[config.mk]
export PLATFORM = asap7
export DESIGN_NAME = mux_sel_sequencer
export DESIGN_NICKNAME = d
export VERILOG_FILES = /design/src/rtl/mux_sel_sequencer_pkg.sv /design/src/rtl/mux_sel_sequencer_dwell_counter.sv /design/src/rtl/mux_sel_sequencer.sv
export SDC_FILE = /design/constraint.sdc
export NUM_CORES = 1
export LEC_CHECK = 0
export ABC_AREA = 0
export BUFFER_PORTS_ARGS = -buffer_cell BUFx2_ASAP7_75t_R
export CORE_ASPECT_RATIO = 0.5
export CORE_MARGIN = 3
export CORE_UTILIZATION = 56
export CORNER = BC
export DETAILED_ROUTE_END_ITERATION = 8
export PLACE_DENSITY_LB_ADDON = 0.08
export SYNTH_ARGS = -nofsm -noshare
export SYNTH_HDL_FRONTEND = slang
export SYNTH_HIERARCHICAL = 1
export SYNTH_MINIMUM_KEEP_SIZE = 0
export SYNTH_SLANG_ARGS = --single-unit
[constraint.sdc]
# times in ps, capacitances in fF
create_clock -name CLK -period 347 [get_ports CLK]
set_input_delay 34.7 -clock CLK [delete_from_list [all_inputs] [get_ports CLK]]
set_output_delay 34.7 -clock CLK [all_outputs]
set_load 0.5 [all_outputs]
[src/rtl/mux_sel_sequencer_pkg.sv]
// Shared encodings for the mux select sequencer: FSM states and the last select position.
package mux_sel_sequencer_pkg;
  typedef enum logic [1:0] {
    ST_IDLE   = 2'd0,
    ST_SCAN   = 2'd1,
    ST_FINISH = 2'd2
  } state_t;

  localparam logic [1:0] SEL_LAST = 2'd3;
endpackage

[src/rtl/mux_sel_sequencer_dwell_counter.sv]
// Dwell counter for one select position; tick is registered and high while count == DWELL-1.
module dwell_counter #(
  parameter int DWELL = 1,
  parameter int CNT_W = 8
) (
  input  logic CLK,
  input  logic RST,
  input  logic clear,
  input  logic en,
  output logic tick
);
  localparam int LAST_I = (DWELL < 1) ? 0 : DWELL - 1;
  localparam logic [CNT_W-1:0] LAST = CNT_W'(LAST_I);

  logic [CNT_W-1:0] count;
  logic [CNT_W-1:0] count_inc;

  assign count_inc = count + CNT_W'(1);

  // tick is computed from the value count will hold next cycle so it lines up with count itself
  always_ff @(posedge CLK) begin
    if (RST) begin
      count <= '0;
      tick  <= 1'b0;
    end else if (clear) begin
      count <= '0;
      tick  <= (LAST == '0);
    end else if (en) begin
      count <= count_inc;
      tick  <= (count_inc == LAST);
    end else begin
      tick  <= 1'b0;
    end
  end
endmodule

[src/rtl/mux_sel_sequencer.sv]
// Drives a latched word onto a 4:1 mux, steps the select 0..3 with a dwell, and reassembles Y into Q.
module mux_sel_sequencer
  import mux_sel_sequencer_pkg::*;
#(
  parameter int DWELL = 1,
  parameter int CNT_W = 8
) (
  input  logic       CLK,
  input  logic       RST,
  input  logic       START,
  input  logic [3:0] DATA,
  input  logic       Y,
  output logic [1:0] S,
  output logic [3:0] I,
  output logic       BUSY,
  output logic       STEP,
  output logic [3:0] Q,
  output logic       DONE,
  output logic       MISMATCH
);
  state_t     state, nxt;
  logic       tick, clear, en, accept;
  logic [1:0] s_nxt;
  logic [3:0] q_nxt;

  dwell_counter #(.DWELL(DWELL), .CNT_W(CNT_W)) u_dwell (
    .CLK  (CLK),
    .RST  (RST),
    .clear(clear),
    .en   (en),
    .tick (tick)
  );

  assign STEP = tick;

  always_ff @(posedge CLK) begin
    if (RST) state <= ST_IDLE;
    else     state <= nxt;
  end

  always_comb begin
    nxt    = state;
    clear  = 1'b0;
    en     = 1'b0;
    accept = 1'b0;
    s_nxt  = S;
    q_nxt  = Q;
    case (state)
      ST_IDLE: begin
        s_nxt = 2'd0;
        if (START) begin
          accept = 1'b1;
          clear  = 1'b1;
          q_nxt  = 4'd0;
          nxt    = ST_SCAN;
        end
      end
      ST_SCAN: begin
        if (tick) begin
          q_nxt[S] = Y;
          if (S == SEL_LAST) begin
            nxt = ST_FINISH;
          end else begin
            s_nxt = S + 2'd1;
            clear = 1'b1;
          end
        end else begin
          en = 1'b1;
        end
      end
      ST_FINISH: begin
        s_nxt = 2'd0;
        nxt   = ST_IDLE;
      end
      default: begin
        s_nxt = 2'd0;
        nxt   = ST_IDLE;
      end
    endcase
  end

  // Flags are loaded from the next-state decode so they are valid in the cycle they describe
  always_ff @(posedge CLK) begin
    if (RST) begin
      S        <= 2'd0;
      I        <= 4'd0;
      Q        <= 4'd0;
      BUSY     <= 1'b0;
      DONE     <= 1'b0;
      MISMATCH <= 1'b0;
    end else begin
      S        <= s_nxt;
      Q        <= q_nxt;
      if (accept) I <= DATA;
      BUSY     <= (nxt != ST_IDLE);
      DONE     <= (nxt == ST_FINISH);
      MISMATCH <= (nxt == ST_FINISH) && (q_nxt != I);
    end
  end
endmodule

# Word level (Yosys, flattened, before mapping)
# Index checks and enable logic that the tools add are counted.
# totals
register_bits	24
rom_bits	0
ram_bits	0
in_bits	8
latchBits	0
mem_count	0
word_cells	46
# classes
magnitude_cmp	2
eq_ne	4
mul	0
bitwise	2
n_div	0
muxes	19
n_addsub	2
reduce_logical	8
shift	0
# op_table
op	count
1-bit two-way mux	9
8-bit by 1-bit adder with 8-bit output, second input constant	1
8-bit zero test	1
4-bit two-way mux	2
4-bit case mux with 2 select lines	1
2-bit two-way mux	3
4-bit bitwise mux	1
2-bit equality test, second input constant	2
4-bit inequality test	1
2-bit case mux with 2 select lines	1
2-bit OR reduction	2
2-bit by 3-bit < comparator with 1-bit output, second input constant	1
2-bit by 1-bit adder with 2-bit output, second input constant	1
1-bit demux with 2-bit select	1
2-bit by 1-bit equality test with 1-bit output, second input constant	1
2-bit by 1-bit greater-or-equal comparator with 1-bit output, second input constant	1
1-bit logical AND	2
2-bit zero test	1
1-bit inverter	2
1-bit case mux with 2 select lines	1
2-bit AND reduction	1
2-bit nonzero test	1

# Depth between registers and ports, before layout
# Gate-level depths: netlist (run 1).
# logic_depth
ltp_word	9
mapped_depth	8
ltp_nobuf	7

# Hierarchy
# The synthesis (run 1) kept the hierarchy.
# by_module_without_submodules
module	cells_each	n_inst	area_per_inst_um2
mux_sel_sequencer	96	1	12.451
dwell_counter	40	1	5.555

# Least setup slack after synthesis (run 1)
# Ideal clock, no wire load.
# synth_timing
path_kind	reg-to-reg
from	register u_dwell.tick
to	register u_dwell.count[4]
required_time_ps	331.9
path_slack_ps	143.1
path_stages_with_launch	9
arrival_ps	188.8
cell_sequence	DFFHQNx1 > INVx1 > BUFx2 > INVx1 > AND3x1 > INVx1 > OR4x1 > XOR2x2 > AND2x2
# synth_rtl
item	line_no	text
start, declared	mux_sel_sequencer_dwell_counter.sv:10	output logic tick
start signal, assigned	mux_sel_sequencer_dwell_counter.sv:27	tick <= (LAST == '0);
start signal, assigned	mux_sel_sequencer_dwell_counter.sv:30	tick <= (count_inc == LAST);
1-bit two-way mux	mux_sel_sequencer.sv:59	if (tick) begin
1-bit two-way mux	mux_sel_sequencer.sv:48	case (state)
via en	mux_sel_sequencer.sv:22	logic tick, clear, en, accept;
end signal, assigned	mux_sel_sequencer_dwell_counter.sv:29	count <= count_inc;
end, declared	mux_sel_sequencer_dwell_counter.sv:15	logic [CNT_W-1:0] count;
# The timed path passes the listed nets, and every way through them passes these cells.
# A chain may end at the register's enable or synchronous reset.

# Worst setup path in the final report (run 1)
# layout_timing
from	register state[0]
to	register u_dwell.count[0]
# layout_via
elab_chain_len	3
# layout_rtl
item	line_no	text
start, declared	mux_sel_sequencer.sv:21	state_t state, nxt;
start signal, assigned	mux_sel_sequencer.sv:38	else state <= nxt;
2-bit by 1-bit equality test with 1-bit output or 2-bit zero test (tied branches)	mux_sel_sequencer.sv:48	
1-bit case mux with 2 select lines (*)	mux_sel_sequencer.sv:48	
via clear	mux_sel_sequencer.sv:22	
2-bit OR reduction (no source line) (*)	n/a	
# The timed path passes the listed nets; every way through them passes the cells marked *.

==> metrics.txt, run 1 <==
status=finished, final reports clean; reg2reg start=state[0]; wire per inst=~1.9 µm; Hold Path Class=in -> reg; critical-path cell list=INVx2, AND2x2, OA21x2, AO32x1, NOR2x1, OA21x2, OA21x2; # Post-CTS Setup Buffers=0; die area=140.3 µm²; htree depth=1; drt pass-1 iters=3; # setup viols final=0; Synth Net Count=144; GP Congestion=about 0.56; commonest cells after routing, fill and taps aside=BUFx2, DFFHQNx1, INVx1; Routed Antenna Nets=0; max cap viols=0; WHS Endpoint=u_dwell/tick; total power=~200 µW; cell depth of the worst flop-to-flop path=7; Die Wd=about 14 µm; grt ovf=0; hold slack final=8.642 ps; CTS Hold Buffers Added=0; cell mode on critical path=OA21x2; number of distinct library cells after synthesis=31; Gate Count Post-Synth=between 100 and 150; Area Growth Syn to Fin=12.31%; largest net degree at the start of global routing=14; Setup WS pre-CTS=119.9 ps; CP Capture Type=flop; fin area=20.22 µm²; clock sinks=23; Reg clk slew, reported paths=31 ps; top_reg_cell synth=DFFHQNx1; Worst-Margin Slew=87.88 ps; Yosys warning total=33; post-CTS sizing=0; DP HPWL=275.7 µm; CP max stage cell=DFFHQNx1; vias in the first global route=approximately 1200; Final min period=around 230 ps; die height=between 10 and 15 µm; Final Net Count=between 150 and 200; FFs w/ async S/R, synth=0; worst setup margin=about 120 ps; worst r2r dst=u_dwell/count[0]; vias per cell=6.995; Power Density=approximately 9900 nW/µm²; VDD IR-drop max=about 2.3 mV; Initial Util=0.6419; Clock Tree Buf Depth=2; Diodes inserted=0; Mapped Area=about 18 µm²; Final Skew=approximately 3.9 ps; Worst setup SP type=flop; Root Buffer=BUFx2; Setup CP Type=reg -> reg; final hold violation count=0; Hold Startpoint=RST; Iter 0 DRT Violations=40; worst-path fanout max=9; Synth Register Bits=23; RSZ-0062 raised after global routing=no; cell row count=13; worst path required time=~380 ps; Final Cycle Share=0.6524; worst hold stages=2; first-pass GRT wire length=approximately 550 µm; leakage power=0.01216 µW; # IOs=22; CP peak stage delay=68 ps; Skew-Pair Late Insertion Delay=37 ps; Max-slew headroom=0.7254; Mean Syn Cell Area=approximately 0.13 µm²; Worst EP arrival=approximately 260 ps; total wire length=~350 µm; Max Slew Vio Count=0; via count=between 1000 and 1500; share of layout cells above drive strength 1=0.3526; cts bufs inserted=3; R2R setup slack=about 120 ps; core area=28.05 µm²; Post-DP Area=between 15 and 20 µm²; CTS tree=built; sum of negative setup slack=0 ps; leading cell type in the layout, fill and taps excluded=BUFx2; I/O Buffers=21; GRT Total Usage=0.03074; register area share after synthesis=0.3725; Achievable Freq=4.417 GHz; residual DRC count=0
registers in the layout, summed over array words and instances, names as in the netlist:
name           count
BUSY               1
I                  4
MISMATCH           1
Q                  4
S                  2
state              2
u_dwell/count      8
u_dwell/tick       1
cell usage after synthesis (2+ instances only):
master	n	area, µm²
OA21x2	5	0.5103
NAND2x1	8	0.6998
XOR2x2	3	0.4811
BUFx6f	2	0.2916
AND4x1	2	0.2041
AND2x2	6	0.5249
AND3x1	15	1.312
INVx1	18	0.7873
OAI21x1	3	0.3499
OR4x1	3	0.3062
BUFx2	2	0.1458
AO31x2	2	0.4666
AO32x1	5	0.5832
INVx2	3	0.1750
OR3x1	8	0.6998
AO21x1	4	0.3499
AO211x2	2	0.4666
NOR2x1	2	0.1750
OA211x2	4	0.4666
DFFHQNx1	23	6.707
AOI21x1	5	0.5832
AOI22x1	2	0.2916
metrics by stage:
stage,util,instances
4_1_cts,0.7209,182
3_3_place_gp,0.7048,178
5_1_grt,0.7209,182
3_5_place_dp,0.7048,178
6_report,0.7209,182
2_1_floorplan,-,136
report_power, final:
group	internal (µW)	switching [µW]
logic	14.4	16.4
registers	103	4.30
clock network	31.4	31.4
total	149	52.1
critical path, delay by kind of cell (launching register included):
kind | cells | cell delay (ps)
AO/OA/AOI/OAI | 4 | 77
buffers and inverters | 1 | 23
AND/OR/NAND/NOR | 2 | 52
flip-flops | 1 | 68
worst max path at each step:
stage,startpoint,endpoint,slack [ps]
after CTS,state[0],u_dwell/count[0],123
final,state[0],u_dwell/count[0],121
after global routing,state[0],u_dwell/count[0],115
after detailed placement,state[0],u_dwell/count[0],120
after floorplan,u_dwell/tick,u_dwell/count[4],143
after global placement,state[0],u_dwell/count[0],122
routing by layer:
| metal | up-vias | global-route usage | part of all wire | wire, µm |
|---|---|---|---|---|
| M1 | 518 | - | - | - |
| M2 | 668 | 0.06522 | 0.38 | 133 |
| M3 | 69 | 0.06012 | 0.48 | 168 |
| M4 | 18 | 0.01626 | 0.092 | 32 |
| M5 | 0 | 0.006999 | 0.040 | 14 |
| M6 | 0 | 0 | 0 | 0 |
| M7 | - | 0 | 0 | 0 |
cell type report:
type	count	area [µm²]
inverters	21	0.9623
fillers	141	7.829
multi-input cells	87	9.812
repair buffers	21	1.531
flip-flops and latches	23	6.707
well taps	26	0.7582
clock buffers	4	0.4520
cell families after synthesis:
kind of cell           synth area share
AND/OR/NAND/NOR                  0.2721
XOR/XNOR                        0.02672
flip-flops                       0.3725
AO/OA/AOI/OAI                    0.2462
buffers and inverters           0.08259
(Power assumes the default switching activity.)
==> inputs of run 2 (changes only) <==
Clock period 347 ps to 210 ps, I/O delays scaled along.
==> run 2 against run 1 <==
Against the previous run:
- global-route usage rose by 0.064 points
- power rose by 54%
- highest routed layer unchanged
- wire length rose by 1.4%
- first-iteration DRC count rose by 28%
- die area did not move
- sequential power rose by 64%
- via count rose by 2.0%
- combinational power rose by 86%
- sequential share of layout area fell by 0.70 points
==> metrics.txt, run 2 (synthesis gave the netlist of run 1 again) <==
status=finished, final reports clean; share of layout cells above drive strength 1=0.3804; total power=308.8 µW; Area Growth Syn to Fin=14.74%; drt pass-1 iters=4; top flop regs=u_dwell/count: 8 flops, I: 4 flops, Q: 4 flops; worst r2r dst=u_dwell/count[4]; crit path from=state[0]; clock sinks=23; Crit path depth=6; cell depth of the worst flop-to-flop path=6; Worst-Margin Slew=52.76 ps; Final Non-Filler Cells=189; I/O Buffers=21; CP Capture Type=flop; Final Skew=3.664 ps; critical-path cell list=INVx2, AND3x1, INVx1, OR4x1, XOR2x2, AND2x2; Comb power frac=0.185; GRT Total Usage=0.03138; Setup CP Type=reg -> reg; CP peak stage delay=between 40 and 50 ps; htree depth=1; Final Net Count=approximately 170; vias per cell=about 6.9; die height=10.01 µm; Clock Tree Buf Depth=2; leakage power=about 0.013 µW; core area=roughly 28 µm²; internal power=roughly 220 µW; # IOs=22; Die Wd=roughly 14 µm; placed insts=roughly 180; sum of negative setup slack=0 ps; Root Buffer=BUFx2; largest net degree at the start of global routing=13; reg2reg start=state[0]; via count=around 1300; DP HPWL=287.5 µm; worst-path fanout max=7; hold slack final=between 2 and 2.5 ps; Iter 0 DRT Violations=slightly above 50; CP max stage cell=DFFHQNx1; RSZ-0062 raised after global routing=no; cell row count=13; Achievable Freq=around 5.2 GHz; Initial Util=0.6419; fin util=0.7365; commonest cells after routing, fill and taps aside=BUFx2, DFFHQNx1, INVx1; crit-path leading delay family=simple AND/OR/NAND/NOR gates; most flop-heavy register=u_dwell/count; Routed Antenna Nets=0; R2R setup slack=19 ps; die area=140.3 µm²; CTS tree=built; Reg clk slew, reported paths=29 ps; VDD IR-drop max=about 3.1 mV; Worst setup SP type=flop; max cap viols=0; Sequential Power Share=0.568; switch share=0.2776; clock share of power=0.247; worst path required time=239 ps; wire per inst=approximately 1.9 µm; Bufs and invs on worst path=2; final hold violation count=0; Hold Path Class=in -> reg; Final min period=about 190 ps; Worst EP arrival=roughly 220 ps; vias in the first global route=approximately 1200; crit path to=u_dwell/count[4]; Final Cycle Share=0.9090; Power Density=between 10000 and 15000 nW/µm²; leading cell type in the layout, fill and taps excluded=BUFx2; GP Congestion=around 0.57; cts bufs inserted=3; net switching power=approximately 86 µW; Largest register FFs=8; Diodes inserted=0; Max Slew Vio Count=0; # setup viols final=0; Max-slew headroom=0.8351; post-CTS sizing=0; residual DRC count=0; Skew-Pair Late Insertion Delay=about 36 ps; first-pass GRT wire length=about 580 µm; grt ovf=0; total wire length=~350 µm
run 2: repair_timing:
item	CTS	global route
endpoints found under the hold margin	4	0
setup buffers	0	0
hold buffers	1	0
run 2: layer usage:
layer  wire length, µm  vias up  GRT usage
M1                   -      532          -
M2                 138      680    0.06789
M6                   0        0          0
M3                 167       70    0.06012
M7                   0        -          0
M5                  13        0   0.006999
M4                  33       16    0.01683
run 2: cell type report:
class	count	area, µm²
inverters	21	0.9623
fillers	171	7.392
clock buffers	4	0.2916
repair buffers	28	2.129
flip-flops and latches	23	6.707
well taps	26	0.7582
multi-input cells	87	9.812
run 2: worst min path at each step:
stage | cells after the start | to | start | slack [ps]
finish | 2 | I[2] | DATA[2] | 2
global route | 2 | I[2] | DATA[2] | 0.9
detailed placement | 2 | u_dwell/tick | RST | 37
CTS | 2 | I[2] | DATA[2] | 2
floorplan | 1 | Q[2] | RST | 16
global placement | 2 | u_dwell/tick | RST | 36
run 2: power groups by stage:
| stage | Clock, µW | Combinational [µW] | Sequential [µW] |
|---|---|---|---|
| after global placement | 0 | 56.5 | 182 |
| after floorplan | 0 | 43.6 | 180 |
| after detailed placement | 0 | 57.0 | 182 |
| final | 76.2 | 57.1 | 175 |
| after CTS | 77.0 | 57.5 | 175 |
| after global routing | 80.7 | 60.0 | 176 |
run 2: per-stage QoR:
stage / instance area [µm²] / setup WS [ps]
after floorplan: 18.01 / 6.105
after global placement: 20.30 / 21.98
after detailed placement: 20.30 / 20.87
after CTS: 20.66 / 20.46
after global routing: 20.66 / 13.35
final: 20.66 / 19.12
==> inputs of run 3 (changes only) <==
Settings changed: CORE_ASPECT_RATIO 0.5 to 1.4.
==> run 3 against run 2 <==
Against the previous run:
- via count up 2.8%
- hold slack got worse by 0.74 ps
- first-iteration DRC count is 16% lower
- sequential power about the same
- sequential share of layout area is 1.5 points lower
- count of clock-buffer cells in the layout did not move
- critical path depth did not move
- setup slack better by 1.6 ps
==> metrics.txt, run 3 (synthesis gave the netlist of run 1 again) <==
status=finished, final reports clean; Diodes inserted=0; grt ovf=0; Hold Path Class=in -> reg; Die Wd=approximately 11 µm; Area Growth Syn to Fin=20.41%; drt pass-1 iters=2; Setup CP Type=reg -> reg; Power Density=approximately 17000 nW/µm²; CP peak stage delay=between 40 and 50 ps; Max-slew headroom=0.8292; Iter 0 DRT Violations=43; cell row count=23; Worst-Margin Slew=about 55 ps; first-pass GRT wire length=between 600 and 700 µm; Final Skew=3.360 ps; leakage power=0.01305 µW; post-CTS sizing=0; critical-path cell list=INVx2, AND3x1, INVx1, OR4x1, XOR2x2, AND2x2; Skew-Pair Late Insertion Delay=around 37 ps; commonest cells after routing, fill and taps aside=BUFx2, DFFHQNx1, INVx1; # IOs=22; Final Non-Filler Cells=210; worst path required time=between 200 and 250 ps; fin area=21.68 µm²; Final min period=189.3 ps; Reg clk slew, reported paths=between 30 and 40 ps; die area=roughly 140 µm²; top flop regs=u_dwell/count: 8 flops, I: 4 flops, Q: 4 flops; Max Slew Vio Count=0; CTS tree=built; wire per inst=approximately 1.8 µm; GRT Total Usage=0.03391; crit-path leading delay family=simple AND/OR/NAND/NOR gates; via count=between 1000 and 1500; largest net degree at the start of global routing=15; CP Capture Type=flop; total wire length=around 370 µm; DP HPWL=slightly above 300 µm; sum of negative setup slack=0 ps; worst-path fanout max=7; worst setup margin=between 20 and 25 ps; clock sinks=23; Initial Util=0.6102; share of layout cells above drive strength 1=0.3841; placed insts=around 200; GP Congestion=around 0.48; Routed Antenna Nets=0; Final Cycle Share=0.9013; htree depth=1; Clock Tree Buf Depth=2; most flop-heavy register=u_dwell/count; Worst EP arrival=between 200 and 250 ps; RSZ-0062 raised after global routing=no; total power=between 300 and 400 µW; Post-DP Area=20.88 µm²; vias in the first global route=1312; max cap viols=0; Worst setup SP type=flop; VDD IR-drop max=between 10 and 15 mV; CP max stage cell=DFFHQNx1; Achievable Freq=roughly 5.3 GHz; Bufs and invs on worst path=2; leading cell type in the layout, fill and taps excluded=BUFx2; # setup viols final=0; I/O Buffers=21; Setup WS pre-CTS=19.27 ps; Root Buffer=BUFx2; core area=29.51 µm²; die height=approximately 13 µm; vias per cell=roughly 6.4; final hold violation count=0; Final Net Count=173; cts bufs inserted=3; residual DRC count=0; Largest register FFs=8
==> run 3: changes by cell type in the layout (fill, tap and decap cells not counted), sizes merged <==
cell and delta:
BUF +1
==> run 3: path summary, 6_finish.rpt <==
kind	from	end	slack (ps)	cells after the start
worst max-delay path	state[0]	u_dwell/count[4]	21	6
worst min-delay path	DATA[3]	I[3]	1	2
worst max register to register	state[0]	u_dwell/count[4]	21	6
worst min register to register	u_dwell/count[2]	u_dwell/count[2]	47	2
==> run 3: routing by layer <==
| layer | vias to the layer above | track usage | wire length [µm] |
|---|---|---|---|
| M4 | 14 | 0.01944 | 42 |
| M2 | 720 | 0.06808 | 135 |
| M3 | 66 | 0.06969 | 188 |
| M6 | 0 | 0 | 0 |
| M1 | 534 | - | - |
| M7 | - | 0 | 0 |
| M5 | 0 | 0.006914 | 7 |
==> run 3: where the power goes <==
group          total (µW)  switching (µW)  internal (µW)
clock network         138            55.3           83.0
registers             176            5.37            170
logic                58.3            30.6           27.6
total                 372            91.3            281
==> run 3: worst register-to-register path: cells and delay by family (launching register included) <==
kind	cells	stage delay, ps
buffers and inverters	2	36
xor gates and xnor gates	1	28
DFF	1	45
and+or+nand+nor	3	76
==> run 3: per-stage QoR <==
stage / hold slack (ps) / util
floorplan: 15.73 / -
global placement: 37.44 / 0.7075
detailed placement: 37.48 / 0.7075
CTS: 1.064 / 0.7322
global route: 0.5261 / 0.7347
finish: 1.488 / 0.7347
==> run 3: what timing repair did <==
item / CTS / global route
setup buffers: 0 / 0
hold buffers: 1 / 1
hold endpoints to repair: 4 / 1
==> run 3: cell type report <==
| class | count | area [µm²] |
|---|---|---|
| Tap cell | 46 | 1.341 |
| Inverter | 21 | 0.9623 |
| Multi-Input combinational cell | 87 | 9.812 |
| Sequential cell | 23 | 6.707 |
| Fill cell | 168 | 7.829 |
| Clock buffer | 4 | 0.6561 |
| Timing Repair Buffer | 29 | 2.202 |
